==> config.mk <==
export PLATFORM = asap7
export DESIGN_NAME = pipe_hazard_ctrl_flat
export DESIGN_NICKNAME = d
export VERILOG_FILES = /design/src/rtl/pipe_hazard_ctrl_if.sv /design/src/rtl/pipe_hazard_ctrl.sv /design/src/flat_wrapper.sv
export SDC_FILE = /design/constraint.sdc
export NUM_CORES = 1
export LEC_CHECK = 0
export ABC_AREA = 1
export BUFFER_PORTS_ARGS = -buffer_cell BUFx2_ASAP7_75t_R
export CORE_MARGIN = 2
export CORE_UTILIZATION = 34
export CORNER = WC
export DETAILED_ROUTE_END_ITERATION = 10
export PLACE_DENSITY = 0.5
export SLEW_MARGIN = 5
export SYNTH_ARGS = -nofsm -noshare
export SYNTH_HDL_FRONTEND = slang
export SYNTH_SLANG_ARGS = --single-unit
==> constraint.sdc <==
# times in ps, capacitances in fF
create_clock -name clk -period 595 [get_ports clk]
set_input_delay 59.5 -clock clk [delete_from_list [all_inputs] [get_ports clk]]
set_output_delay 59.5 -clock clk [all_outputs]
set_load 2 [all_outputs]
==> src/rtl/pipe_hazard_ctrl_if.sv <==
// Hazard-control bundle: pipeline requests in, per-stage stall/flush and PC control out.
interface pipe_hazard_ctrl_if #(
  parameter int unsigned NSTAGE = 5,
  parameter int unsigned CNT_W  = 32
);
  localparam int unsigned SW = (NSTAGE > 1) ? $clog2(NSTAGE) : 1;

  logic [NSTAGE-1:0] stall_req;
  logic [NSTAGE-1:0] flush_req;
  logic [NSTAGE-1:0] valid;
  logic              drain_req;
  logic [NSTAGE-1:0] stall;
  logic [NSTAGE-1:0] flush;
  logic              pc_stall;
  logic              pc_redirect;
  logic [SW-1:0]     redir_src;
  logic              drain_busy;
  logic [CNT_W-1:0]  stall_cnt;
  logic [CNT_W-1:0]  flush_cnt;

  modport master (
    output stall_req, flush_req, valid, drain_req,
    input  stall, flush, pc_stall, pc_redirect, redir_src, drain_busy, stall_cnt, flush_cnt
  );

  modport slave (
    input  stall_req, flush_req, valid, drain_req,
    output stall, flush, pc_stall, pc_redirect, redir_src, drain_busy, stall_cnt, flush_cnt
  );
endinterface

==> src/rtl/pipe_hazard_ctrl.sv <==
// Pipeline hazard controller: stall/flush arbitration, deferred PC redirect,
// drain FSM for serialising instructions, and saturating performance counters.
module pipe_hazard_ctrl #(
  parameter int unsigned NSTAGE      = 5,
  parameter int unsigned DRAIN_STAGE = 1,
  parameter int unsigned CNT_W       = 32
) (
  input logic               clk,
  input logic               reset,
  pipe_hazard_ctrl_if.slave bus
);
  localparam int unsigned SW = (NSTAGE > 1) ? $clog2(NSTAGE) : 1;

  typedef enum logic [1:0] {
    RUN     = 2'd0,
    DRAIN   = 2'd1,
    RELEASE = 2'd2
  } state_t;

  state_t            state_q, state_d;
  logic              pend_q, pend_d;
  logic [SW-1:0]     pend_src_q, pend_src_d;
  logic [CNT_W-1:0]  stall_cnt_q, stall_cnt_d;
  logic [CNT_W-1:0]  flush_cnt_q, flush_cnt_d;

  logic [NSTAGE-1:0] eff;
  logic [NSTAGE-1:0] raw_s;
  logic [NSTAGE-1:0] kill;
  logic [NSTAGE-1:0] bubble;
  logic [NSTAGE-1:0] flush;
  logic              hon_any;
  logic [SW-1:0]     win;
  logic              redirect;
  logic [SW-1:0]     src;
  logic              pc_stall;

  // Ascending scan: the last honored flush seen is the oldest, so it wins.
  always_comb begin : hazard
    eff = bus.stall_req;
    if (state_q == DRAIN) begin
      for (int unsigned i = 0; i <= DRAIN_STAGE; i++) eff[i] = 1'b1;
    end
    raw_s   = '0;
    kill    = '0;
    bubble  = '0;
    hon_any = 1'b0;
    win     = '0;
    for (int unsigned i = 0; i < NSTAGE; i++) begin
      raw_s[i] = |(eff >> i);
      if (bus.flush_req[i] && !(|(eff >> (i + 1)))) begin
        hon_any = 1'b1;
        win     = SW'(i);
      end
    end
    for (int unsigned i = 0; i < NSTAGE; i++) begin
      kill[i] = hon_any && (SW'(i) < win);
    end
    for (int unsigned i = 1; i < NSTAGE; i++) begin
      bubble[i] = raw_s[i-1] & ~raw_s[i];
    end
    flush    = kill | bubble;
    flush[0] = flush[0] | pend_q;
  end

  // A new redirect at least as old as the pending one replaces it.
  always_comb begin : redirect_sel
    redirect   = 1'b0;
    src        = '0;
    pend_d     = pend_q;
    pend_src_d = pend_src_q;
    if (hon_any && (!pend_q || win >= pend_src_q)) begin
      if (!bus.stall_req[0]) begin
        redirect = 1'b1;
        src      = win;
        pend_d   = 1'b0;
      end else begin
        pend_d     = 1'b1;
        pend_src_d = win;
      end
    end else if (pend_q && !bus.stall_req[0]) begin
      redirect = 1'b1;
      src      = pend_src_q;
      pend_d   = 1'b0;
    end
  end

  always_comb begin : fsm_next
    state_d = state_q;
    unique case (state_q)
      RUN: begin
        if (bus.drain_req && !raw_s[DRAIN_STAGE] && !kill[DRAIN_STAGE]) state_d = DRAIN;
      end
      DRAIN: begin
        if (kill[DRAIN_STAGE])                        state_d = RUN;
        else if ((bus.valid >> (DRAIN_STAGE + 1)) == '0) state_d = RELEASE;
      end
      RELEASE: state_d = RUN;
      default: state_d = RUN;
    endcase
  end

  assign pc_stall = raw_s[0] & ~redirect;

  always_comb begin : counters
    stall_cnt_d = stall_cnt_q;
    flush_cnt_d = flush_cnt_q;
    if (pc_stall && (stall_cnt_q != '1)) stall_cnt_d = stall_cnt_q + 1'b1;
    if (redirect && (flush_cnt_q != '1)) flush_cnt_d = flush_cnt_q + 1'b1;
  end

  always_ff @(posedge clk or posedge reset) begin
    if (reset) begin
      state_q     <= RUN;
      pend_q      <= 1'b0;
      pend_src_q  <= '0;
      stall_cnt_q <= '0;
      flush_cnt_q <= '0;
    end else begin
      state_q     <= state_d;
      pend_q      <= pend_d;
      pend_src_q  <= pend_src_d;
      stall_cnt_q <= stall_cnt_d;
      flush_cnt_q <= flush_cnt_d;
    end
  end

  assign bus.stall       = raw_s & ~flush;
  assign bus.flush       = flush;
  assign bus.pc_stall    = pc_stall;
  assign bus.pc_redirect = redirect;
  assign bus.redir_src   = src;
  assign bus.drain_busy  = (state_q != RUN);
  assign bus.stall_cnt   = stall_cnt_q;
  assign bus.flush_cnt   = flush_cnt_q;
endmodule

==> src/flat_wrapper.sv <==
// flat-port wrapper written by rule: the top's interface ports become plain ports
module pipe_hazard_ctrl_flat 
#(
  parameter int unsigned NSTAGE      = 5,
  parameter int unsigned DRAIN_STAGE = 1,
  parameter int unsigned CNT_W       = 32
)
  (clk, reset, bus_stall_req, bus_flush_req, bus_valid, bus_drain_req, bus_stall, bus_flush, bus_pc_stall, bus_pc_redirect, bus_redir_src, bus_drain_busy, bus_stall_cnt, bus_flush_cnt);
  pipe_hazard_ctrl_if #(.NSTAGE(NSTAGE), .CNT_W(CNT_W)) bus_i ();
  input logic clk;
  input logic reset;
  input wire logic [$bits(bus_i.stall_req)-1:0] bus_stall_req;
  input wire logic [$bits(bus_i.flush_req)-1:0] bus_flush_req;
  input wire logic [$bits(bus_i.valid)-1:0] bus_valid;
  input wire logic [$bits(bus_i.drain_req)-1:0] bus_drain_req;
  output wire logic [$bits(bus_i.stall)-1:0] bus_stall;
  output wire logic [$bits(bus_i.flush)-1:0] bus_flush;
  output wire logic [$bits(bus_i.pc_stall)-1:0] bus_pc_stall;
  output wire logic [$bits(bus_i.pc_redirect)-1:0] bus_pc_redirect;
  output wire logic [$bits(bus_i.redir_src)-1:0] bus_redir_src;
  output wire logic [$bits(bus_i.drain_busy)-1:0] bus_drain_busy;
  output wire logic [$bits(bus_i.stall_cnt)-1:0] bus_stall_cnt;
  output wire logic [$bits(bus_i.flush_cnt)-1:0] bus_flush_cnt;
  assign bus_i.stall_req = bus_stall_req;
  assign bus_i.flush_req = bus_flush_req;
  assign bus_i.valid = bus_valid;
  assign bus_i.drain_req = bus_drain_req;
  assign bus_stall = bus_i.stall;
  assign bus_flush = bus_i.flush;
  assign bus_pc_stall = bus_i.pc_stall;
  assign bus_pc_redirect = bus_i.pc_redirect;
  assign bus_redir_src = bus_i.redir_src;
  assign bus_drain_busy = bus_i.drain_busy;
  assign bus_stall_cnt = bus_i.stall_cnt;
  assign bus_flush_cnt = bus_i.flush_cnt;
  pipe_hazard_ctrl #(.NSTAGE(NSTAGE), .DRAIN_STAGE(DRAIN_STAGE), .CNT_W(CNT_W)) u_core (.clk(clk), .reset(reset), .bus(bus_i));
endmodule
==> out/summary.md, run 1 <==
The run finished with clean final reports. The clock reaches the later pin of the worst-skew pair after 94 ps. Counting cells, the worst reg-to-reg path comes to 9.

Max-capacitance violation count: 0. Dividing the detail-routed via count by the number of cells gives 6.35. Detailed-route DRC error count: 0. The first global-routing pass estimated 2830 um of wire.

DRC marker count from the first detailed-route iteration: 127. The signal on the critical path passes through INVx2, AOI21x1, AND3x1, OR3x2, INVx3, NOR2x1, NOR2x1, INVx1, OAI22x1, BUFx3. After synthesis, the largest family of logic cells by area is simple AND/OR/NAND/NOR gates. The critical path arrival was 512 ps. The fraction of the mapped netlist area in simple logic gates came out at 0.298.

For the full die area, the log shows 380 um^2. The count of mapped cells out of synthesis came out at 602. The classification of the worst-slack hold path is in2async. The first-pass iteration count of the detailed router is 3. The library cell used most frequently in the layout, excluding fill and tap cells, is BUFx2. The destination of the worst register-to-register timing path is u_core.bus.stall_cnt[31].

The tools report the antenna diode count as 0. Setup repair after global routing could not meet its margin everywhere. Across all register-to-register paths, the minimum setup slack is 29 ps. Clock-pin slew was measured on the worst setup and hold paths at 36 ps. The total number of placement rows was 56.

Synthesis instantiated 34 different standard cells from the library. The routability congestion estimate from global placement is 0.539. During I/O placement, the number of pins put on the boundary was 98. For the starting density of the core, the log shows 0.350. Counting stages on the worst path, the most repeated cell is NOR2x1.

Counting along the longest clock path gives a buffer depth of 2. Power spread over the standard cell area amounts to 4830 nW/um^2. During placement, the flow inserted port buffers numbering 95. The largest individual stage delay along the critical path comes from the cell DFFASRHQNx1.

The all-layer global routing usage was 0.0569; the average routed wire per standard cell was 1.99 um. The worst-case IR drop observed on VDD is 1330 uV. The reg-to-reg critical path startpoint was u_core.bus.stall_cnt[0]. After layout, the minimum clock period comes to 571 ps. In this run, synthesis produced a sequential element count of 70. The die span in x came out at 19.5 um. The run gives 234 um^2 as the core box area. Entering global routing, the biggest net connects 37 pins. The final route contains 5700 vias. TritonCTS built the clock tree. Based on the critical path, the design can be clocked at up to 1750 MHz. The setup skew after layout was 7.62 ps. Detailed placement ended at an HPWL of 1350 um. The logs give 0.415 for the final design utilization and 0 for the total setup violations reported at the end of the flow. A synthesized cell averages 0.136 um^2.

Compared with the post-synthesis result, the final layout area differs by 18.7%. The async set-or-reset flop fraction in the synthesized netlist was 1.00. The run gives 0.426 as the worst max-slew margin expressed relative to the limit. In this run the vertical extent of the chip is 19.5 um. The arithmetic-cell share of the synthesized area counting full adders, half adders and majority gates is 0, and the number of global-route vias before repair is 5341. STA classifies the critical path endpoint as an output pin. The total overflow left after global routing is 0. Along the worst path, the maximum fanout reaches 4. The layout filler cell count is 1247. Sort of element at the start of the critical path: a register. After routing the design area is 96.9 um^2. The share of the cycle needed by the critical path after routing was 0.960; the number of warnings issued by yosys was 1.

CTS saw 70 sinks. Counting the buffers created by CTS gives 9. The post-cts hold buffer count was 0.

The routed design has 1780 um of wire. The placed instances occupy a cell area of 94.1 um^2. The proportion of layout cells with a drive suffix above 1 is 0.307.

The logs give 0 for the count of antenna-violating nets left after detailed routing and 1030 nW for the leakage power figure. At the end of the flow, the number of nets in the layout was 799. The logs give 0 for the final-report hold violation count and 81.7 um^2 for the post-synth design cell area. The maximum single-stage delay on the critical path was 109 ps.

Area fraction in compound gates after synthesis: 0.186. The total number of H-tree levels is 3. Most used flip-flop cell after synthesis: DFFASRHQNx1.

Leaving out fill and tap cells, the most frequent cells in the layout are 110 x BUFx2, 97 x OAI21x1, 95 x INVx1. The run gives 0.325 as the post-synthesis sequential area ratio. The critical path is of the reg2out type.

The tree is rooted in a BUFx4. The share of the synthesized netlist area taken by xor and xnor gates is 0.100, and the total count of max-transition violations in the final report is 0. Data on the critical path is required at its endpoint by 536 ps. At the pin with the least slew margin, the transition time is 184 ps.
[what timing repair did]
action | CTS | global route
setup endpoints to repair | 2 | 35
setup buffers | 3 | 7
pin swaps | 1 | 1
resized for setup | 0 | 4
[cell families after synthesis]
| family | after synthesis |
|---|---|
| and+or+nand+nor | 217 |
| AOI/OAI and AO/OA | 132 |
| buffers and inverters | 131 |
| DFF | 70 |
| xor gates and xnor gates | 51 |
| other | 1 |
[sequential cells by signal, indices dropped and copies added, names as in the netlist]
name / cells
u_core.bus.flush_cnt: 32
u_core.pend_src_q: 3
u_core.bus.stall_cnt: 32
u_core.state_q: 2
u_core.pend_q: 1
[where the power goes]
part | internal [mW] | leakage, nW | switching (mW)
Clock | 0.0442 | 35.1 | 0.0419
Combinational | 0.0980 | 859 | 0.143
Sequential | 0.117 | 138 | 0.0228
Total | 0.259 | 1030 | 0.208
[critical path, delay by kind of cell (launching register included)]
family,cells,cell delay [ps]
compound gates,2,47
flops,1,109
simple gates,4,155
buf+inv,4,106
[synthesized netlist by cell type (3+ instances only)]
master,number,share of area
NAND3x2,3,0.011
NOR3x2,3,0.011
DFFASRHQNx1,70,0.32
AND2x2,12,0.013
INVx2,9,0.0064
NAND2x2,15,0.027
NAND2x1,51,0.055
INVx1,97,0.052
OR3x1,6,0.0064
AND4x1,6,0.0075
NOR2x1,54,0.058
AND3x1,20,0.021
OA21x2,3,0.0037
AOI21x1,17,0.024
BUFx6f,7,0.012
BUFx2,13,0.012
NAND3x1,35,0.069
OAI21x1,97,0.14
XOR2x2,49,0.096
AO21x1,10,0.011
NOR3x1,6,0.012
[metrics by stage]
step | hold WS (ps) | std cells | setup slack [ps] | total power, mW | TNS, ps
after floorplan | 90.7 | 671 | 60.9 | 0.331 | 0
after global placement | 98.3 | 872 | 12.0 | 0.379 | 0
after detailed placement | 96.4 | 872 | 5.03 | 0.382 | 0
after CTS | 0.580 | 891 | 3.62 | 0.472 | 0
after global routing | -0.490 | 898 | -5.69 | 0.492 | -5.69
final | 2.64 | 898 | 23.8 | 0.468 | 0
[final cells by class]
cell class / instances / area (um^2) / share of cell area
Multi-Input combinational cell: 400 / 47.7 / 0.492
Sequential cell: 70 / 26.5 / 0.274
Timing Repair Buffer: 124 / 9.56 / 0.0987
Inverter: 106 / 4.83 / 0.0498
Tap cell: 112 / 3.27 / 0.0337
Tie cell: 70 / 3.06 / 0.0316
Clock buffer: 13 / 1.71 / 0.0176
Clock inverter: 3 / 0.262 / 0.00271
[layer usage]
layer | vias up | track usage | wire, um
M5 | 0 | 0.0130 | 41
M3 | 206 | 0.105 | 817
M7 | - | 0 | 0
M1 | 2190 | - | -
M6 | 0 | 0 | 0
M4 | 53 | 0.0278 | 158
M2 | 3251 | 0.134 | 766
[worst max-delay path by stage]
stage,from,endpoint,slack [ps],depth (start not counted)
after CTS,u_core.state_q[0],bus_redir_src[0],4,10
after detailed placement,bus_stall_req[4],u_core.bus.stall_cnt[10],5,13
after global placement,bus_stall_req[4],u_core.bus.flush_cnt[19],12,14
final,u_core.state_q[0],bus_redir_src[0],24,10
after floorplan,u_core.bus.stall_cnt[0],u_core.bus.stall_cnt[5],61,10
after global routing,u_core.state_q[0],bus_redir_src[0],-6,10
Note: power is estimated with default switching activity, not from simulation.
==> run 2, diff against run 1 <==
--- a/config.mk
+++ b/config.mk
@@ -12,6 +12,7 @@
 export CORNER = WC
 export DETAILED_ROUTE_END_ITERATION = 10
 export PLACE_DENSITY = 0.5
+export SKIP_CTS_REPAIR_TIMING = 1
 export SLEW_MARGIN = 5
 export SYNTH_ARGS = -nofsm -noshare
 export SYNTH_HDL_FRONTEND = slang
==> constraint.sdc (replaced) <==
# times in ps, capacitances in fF
create_clock -name clk -period 550 [get_ports clk]
set_input_delay 55 -clock clk [delete_from_list [all_inputs] [get_ports clk]]
set_output_delay 55 -clock clk [all_outputs]
set_load 2 [all_outputs]
==> run 2 against run 1 <==
Net effect: the run now ends with negative setup slack unresolved; sequential power up 7%; wire length up 2.4%; clock power increased by 9.5%; combinational power grew 20%; count of clock-buffer cells in the layout grew 2; final cell count rose by 5.0%; power up 14%; die area stayed put; setup slack worse by 42 ps; sequential share of layout area decreased by 1.1 points; core utilization grew 1.8 points; critical path type unchanged; largest power group unchanged; highest routed layer unchanged.
==> out/summary.md, run 2 (synthesized netlist as in run 1, its figures left out) <==
STA classifies the critical path endpoint as an output pin. The run finished, with violations left. Detailed-route DRC error count: 0. Between clock sinks in the finished design, the worst skew comes to 7.28 ps. From bottom edge to top edge, the die measures 19.5 um.

The starting density of the core was 0.350; the antenna diode count was 0. Number of I/O pins: 98. For this design, the sink count on the clock tree is 70. The signal on the critical path passes through INVx2, AOI21x1, AND3x1, OR3x2, INVx3, OAI21x1, AOI21x1, BUFx10, BUFx6f.

The sort of element at the start of the critical path is a register. The residual overflow from global routing is 0, and the synthesis-to-finish area growth is 23.7%. Once detail routing completed, the nets flagged for antenna violations numbered 0. The routed layout has 5800 vias. The share of total power consumed by net switching is 0.431, and the final-report hold violation count is 0.

For the relative contribution of the clock network to total power, the log shows 0.176. Detailed placement ended at an HPWL of 1380 um. For this design the total switching power over the nets is 231 uW. Input and output buffers added on the ports amount to 95. The total number of placement rows was 56; the first-pass iteration count of the detailed router was 3.

The worst max-slew margin expressed relative to the limit is 0.227. Cell with the biggest individual delay on the critical path: DFFASRHQNx1. The maximum clock path buffer count is 2, and the total count of max-transition violations in the final report is 0.

Among the stages of the critical path, the cell type that occurs most often is AOI21x1. The die covers 380 um^2. Entering global routing, the biggest net connects 49 pins.

Setup repair after global routing could not meet its margin everywhere. The final critical-path setup slack is -18.4 ps, and the die span in x is 19.5 um. The core region is 234 um^2. The checks that failed: negative setup slack. Data on the critical path arrives at its endpoint at 513 ps.

Wires add up to 1830 um. TritonCTS built the clock tree. The total power consumption of the routed design was 535 uW.

The congestion estimate from routability-driven global placement came to 0.533. The worst path buffer plus inverter count is 4. The minimum clock period after layout was 568 ps.

The combinational cell fraction of total power came out at 0.543. For the final routed database, the setup TNS stands at -56.6 ps. Leaving out fill and tap cells, the most frequent cells in the layout are 150 x BUFx2, 97 x OAI21x1, 94 x INVx1. The final design utilization was 0.433; the maximum fanout along the worst path was 5. The run gives 899 as the cell total after placement. For the pin with the worst max-slew slack, the measured transition is 247 ps.

The clock transition at the register clock pins on the worst setup and hold paths after CTS was 35 ps; the average routed wire per standard cell was 1.94 um. The proportion of layout cells with a drive suffix above 1 was 0.347; the part of the power in registers was 0.280. For the worst-skew pair, the clock arrives at the later sink with an insertion delay of 94 ps. The DRC marker count from the first detailed-route iteration was 74. The critical path start-end classification was reg2out.

Power spread over the standard cell area amounts to 5300 nW/um^2. In this design, the stage delay of the slowest critical-path cell is 110 ps. The clock tree root driver cell is BUFx4.

The run gives 495 ps as the required time at the worst-slack endpoint. The upper clock frequency limit came out at 1760 MHz. The tool flagged a number of max-cap violations equal to 0. The worst supply voltage drop on vdd is 1510 uV, and the share of the cycle needed by the critical path after routing is 1.03. Dividing the detail-routed via count by the number of cells gives 6.15. The leakage power figure was 1110 nW; the total number of H-tree levels was 3. Setup violations remaining at the end of the flow were counted as 5. The number of global-route vias before repair is 5440, and the all-layer global routing usage is 0.0578. The library cell used most frequently in the layout, excluding fill and tap cells, is BUFx2. The logs give 943 for the final standard cell count with taps included and fillers excluded and 9 for the number of clock buffers inserted by TritonCTS. Internal power comes to 303 uW. In this run the worst hold path is classified as in2reg. For this run, the post-layout net count is 844. Kind of cell adding the most delay to the critical path: buffers and inverters. In this run the cell area measured after placement is 96.4 um^2. The wire length of the first global-routing pass is 2900 um, and the final design instance area without fill is 101 um^2. The layout filler cell count was 1213.
run 2: changes by cell type in the layout (fill, tap and decap cells not counted), sizes merged:
cell / delta
BUF: +47
INV: -2
run 2: final timing paths:
check / cells after the start / start / to / slack (ps)
setup / recovery: 9 / u_core.state_q[0] / bus_pc_stall / -18
hold / removal: 4 / bus_valid[4] / u_core.state_q[1] / 11
setup reg to reg: 12 / u_core.pend_src_q[2] / u_core.bus.flush_cnt[17] / 20
hold reg to reg: 1 / u_core.pend_src_q[0] / u_core.pend_src_q[0] / 97
max in group asynchronous: 3 / reset / u_core.bus.flush_cnt[26] / 354
min in group asynchronous: 2 / reset / u_core.state_q[0] / 16
run 2: worst min-delay path, cell delays in order:
cell	delay (ps)
BUFx2	19
OR3x1	22
INVx1	11
AND4x1	24
run 2: power by group through the flow:
stage | registers (mW) | logic (mW) | clock network, mW
finish | 0.150 | 0.291 | 0.0944
global route | 0.152 | 0.308 | 0.101
CTS | 0.150 | 0.278 | 0.0967
detailed placement | 0.153 | 0.277 | 0
global placement | 0.152 | 0.274 | 0
floorplan | 0.152 | 0.206 | 0
run 2: metrics by stage:
step	hold slack [ps]	setup slack [ps]
after floorplan	86.2	15.9
after global placement	99.0	-1.43
after detailed placement	96.5	-7.22
after CTS	5.58	-83.7
after global routing	4.03	-46.6
final	11.3	-18.4
run 2: cell type report:
| cell class | count | area [um^2] | area share |
|---|---|---|---|
| Tap cell | 112 | 3.27 | 0.0323 |
| Tie cell | 70 | 3.06 | 0.0303 |
| Clock buffer | 15 | 1.90 | 0.0188 |
| Timing Repair Buffer | 169 | 13.5 | 0.134 |
| Sequential cell | 70 | 26.5 | 0.263 |
| Multi-Input combinational cell | 400 | 47.8 | 0.473 |
| Clock inverter | 1 | 0.102 | 0.00101 |
| Inverter | 106 | 4.87 | 0.0482 |
run 2: per-layer routing:
| layer | track usage | routed length (um) | vias to the layer above |
|---|---|---|---|
| M1 | - | - | 2280 |
| M2 | 0.134 | 774 | 3236 |
| M3 | 0.109 | 851 | 231 |
| M4 | 0.0281 | 162 | 53 |
| M5 | 0.0119 | 37 | 0 |
| M6 | 0 | 0 | 0 |
| M7 | 0 | 0 | - |
==> run 3, diff against run 2 <==
--- a/config.mk
+++ b/config.mk
@@ -7,13 +7,12 @@
 export LEC_CHECK = 0
 export ABC_AREA = 1
 export BUFFER_PORTS_ARGS = -buffer_cell BUFx2_ASAP7_75t_R
-export CORE_MARGIN = 2
+export CORE_MARGIN = 1.5
 export CORE_UTILIZATION = 34
 export CORNER = WC
 export DETAILED_ROUTE_END_ITERATION = 10
 export PLACE_DENSITY = 0.5
 export SKIP_CTS_REPAIR_TIMING = 1
-export SLEW_MARGIN = 5
 export SYNTH_ARGS = -nofsm -noshare
 export SYNTH_HDL_FRONTEND = slang
 export SYNTH_SLANG_ARGS = --single-unit
==> run 3 against run 2 <==
Net effect: critical endpoint unchanged; fmax is 0.80% lower; critical path depth stayed put; design area is 0.72% lower; non-clock buffer count is 12 lower; clock skew is 0.55 ps higher; final cell count is 1.3% lower; sequential share of layout area is 0.19 points higher; register-to-register slack worse by 5 ps; the flow still finishes with violations (negative setup slack); wire length is 3.2% lower.
==> out/summary.md, run 3 (synthesized netlist as in run 1, its figures left out) <==
Routability-driven placement finished with a final weighted congestion of 0.533. Wires add up to 1770 um. The run gives 3 as the total number of H-tree levels. The worst setup path is captured at an output pin. The logs give 0 for the total count of max-transition violations in the final report and 5 for the total setup violations reported at the end of the flow. The run gives 0.430 as the worst max-slew margin expressed relative to the limit. The longest clock path from root to sink contains 2 buffers. The run gives 0 as the final-report hold violation count. For the setup TNS, the log shows -61.1 ps.

Using the TritonRoute via totals, the vias-per-cell ratio works out to 6.29. The average routed wire per standard cell is 1.90 um, and the post-route worst hold slack is 10.4 ps. The area taken by flip-flops and latches is 26.5 um^2, and the worst supply voltage drop on vdd is 1490 uV. In this run the horizontal extent of the chip is 18.5 um. In the layout the commonest cells are 138 x BUFx2, 97 x OAI21x1, 93 x INVx1. The die boundary height is 18.5 um.

Clock tree root driver cell: BUFx4. The logs give 5538 for the number of global-route vias before repair and 1100 nW for the leakage power figure. The final critical-path setup slack is -23.0 ps. The classification of the worst-slack hold path was in2reg. Of all nets on the critical path, the largest fanout is 5. At the end of the flow, the number of nets in the layout was 832. Setup repair after global routing could not meet its margin everywhere. The final route contains 5858 vias. Wire length of the first global-routing pass: 2790 um. After floorplanning, the core was divided into 56 placement rows.

Leaving out fill and tap cells, the most frequent cell in the layout is BUFx2. The full die area is 342 um^2, and the number of I/O pins is 98. The quantity of I/O buffers inserted on ports was 95; the required time at the worst-slack endpoint was 495 ps. The tool flagged a number of max-cap violations equal to 0. The final reports fail on negative setup slack. TritonCTS created 9 clock buffers. After floorplanning, the core was sized to cover 234 um^2. The synthesis-to-finish area growth came out at 22.8%. The final standard cell count with taps included and fillers excluded was 931; the pin count of the biggest net entering global routing was 37. The worst-margin pin slew was 182 ps; the clock transition at the register clock pins on the worst setup and hold paths after CTS was 36 ps. The critical path arrival was 518 ps; the all-layer global routing usage was 0.0621. The clock latency reported for the late side of the worst-skew pair is 93 ps. The smallest clock period supported by the final layout is computed as 573 ps. On the final layout, the worst clock skew is 7.83 ps. The first-pass iteration count of the detailed router came out at 3. The flow ran to the end, but the final reports show violations. In this run the power density over the cells is 5260 nW/um^2. After filler insertion, the fill cell instance count of the layout stands at 1224.

The share of the cycle needed by the critical path after routing is 1.04. Summing all multi-input logic gate instances after layout gives 47.9 um^2. TritonCTS built the clock tree.

The logs give 0 for the residual overflow from global routing and 0 for the count of antenna-violating nets left after detailed routing. For the total number of clock tree sinks, the log shows 70. The starting density of the core was 0.350. Detailed-route DRC error count: 0.

The upper clock frequency limit is 1750 MHz. The minimum setup slack after placement is -16.3 ps, and the cell total after placement is 890. STA classifies the critical path startpoint as a register.

Critical path start-end classification: reg2out. The proportion of layout cells with a drive suffix above 1 is 0.341, and the antenna diode count is 0. DRC marker count from the first detailed-route iteration: 83. The post-detailed-placement half-perimeter wirelength is 1310 um.
-- run 3: cell types whose count changed in the layout (fill, tap and decap cells not counted), moves of 2 or more --
cell	previous run	this run
BUFx6f	10	7
BUFx2	150	138
INVx2	8	10
BUFx10	2	4
-- run 3: area by class of cell --
cell class	count	area share
Clock buffer	15	0.0192
Clock inverter	1	0.000872
Inverter	106	0.0485
Multi-Input combinational cell	400	0.478
Sequential cell	70	0.265
Tap cell	112	0.0326
Tie cell	70	0.0305
Timing Repair Buffer	157	0.126
-- run 3: worst max-delay path, stage by stage, from the launching register on --
cell	delay (ps)
DFFASRHQNx1	117
BUFx3	43
XNOR2x2	49
AOI21x1	18
NAND2x1	25
OAI21x1	30
NAND3x2	42
AOI21x1	30
BUFx10	42
BUFx6f	27
-- run 3: where the power goes --
group,switching (mW),internal (mW),leakage (nW)
logic,0.161,0.120,929
registers,0.0232,0.127,138
clock network,0.0440,0.0512,35.6
-- run 3: through the flow --
stage	total power, mW	utilization	instance area [um^2]
5_1_grt	0.552	0.430	100
2_1_floorplan	0.358	-	84.7
6_report	0.527	0.430	100
3_3_place_gp	0.419	0.409	95.6
4_1_cts	0.517	0.418	97.6
3_5_place_dp	0.422	0.409	95.6
-- run 3: worst paths after layout --
| path | slack, ps | cells after the start | endpoint | start |
|---|---|---|---|---|
| max | -23 | 9 | bus_pc_stall | u_core.pend_src_q[2] |
| min | 10 | 4 | u_core.state_q[1] | bus_valid[4] |
| max reg2reg | 16 | 12 | u_core.bus.stall_cnt[25] | u_core.state_q[0] |
| min reg2reg | 99 | 1 | u_core.pend_src_q[0] | u_core.pend_src_q[0] |
| max in group asynchronous | 353 | 4 | u_core.pend_src_q[0] | reset |
| min in group asynchronous | 26 | 3 | u_core.state_q[1] | reset |
-- run 3: metal layers --
| layer | part of all wire | vias up | global-route usage | wire length [um] |
|---|---|---|---|---|
| M1 | - | 2256 | - | - |
| M2 | 0.43 | 3329 | 0.145 | 756 |
| M3 | 0.47 | 222 | 0.118 | 831 |
| M4 | 0.078 | 51 | 0.0257 | 138 |
| M5 | 0.024 | 0 | 0.0143 | 42 |
| M6 | 0 | 0 | 0 | 0 |
| M7 | 0 | - | 0 | 0 |
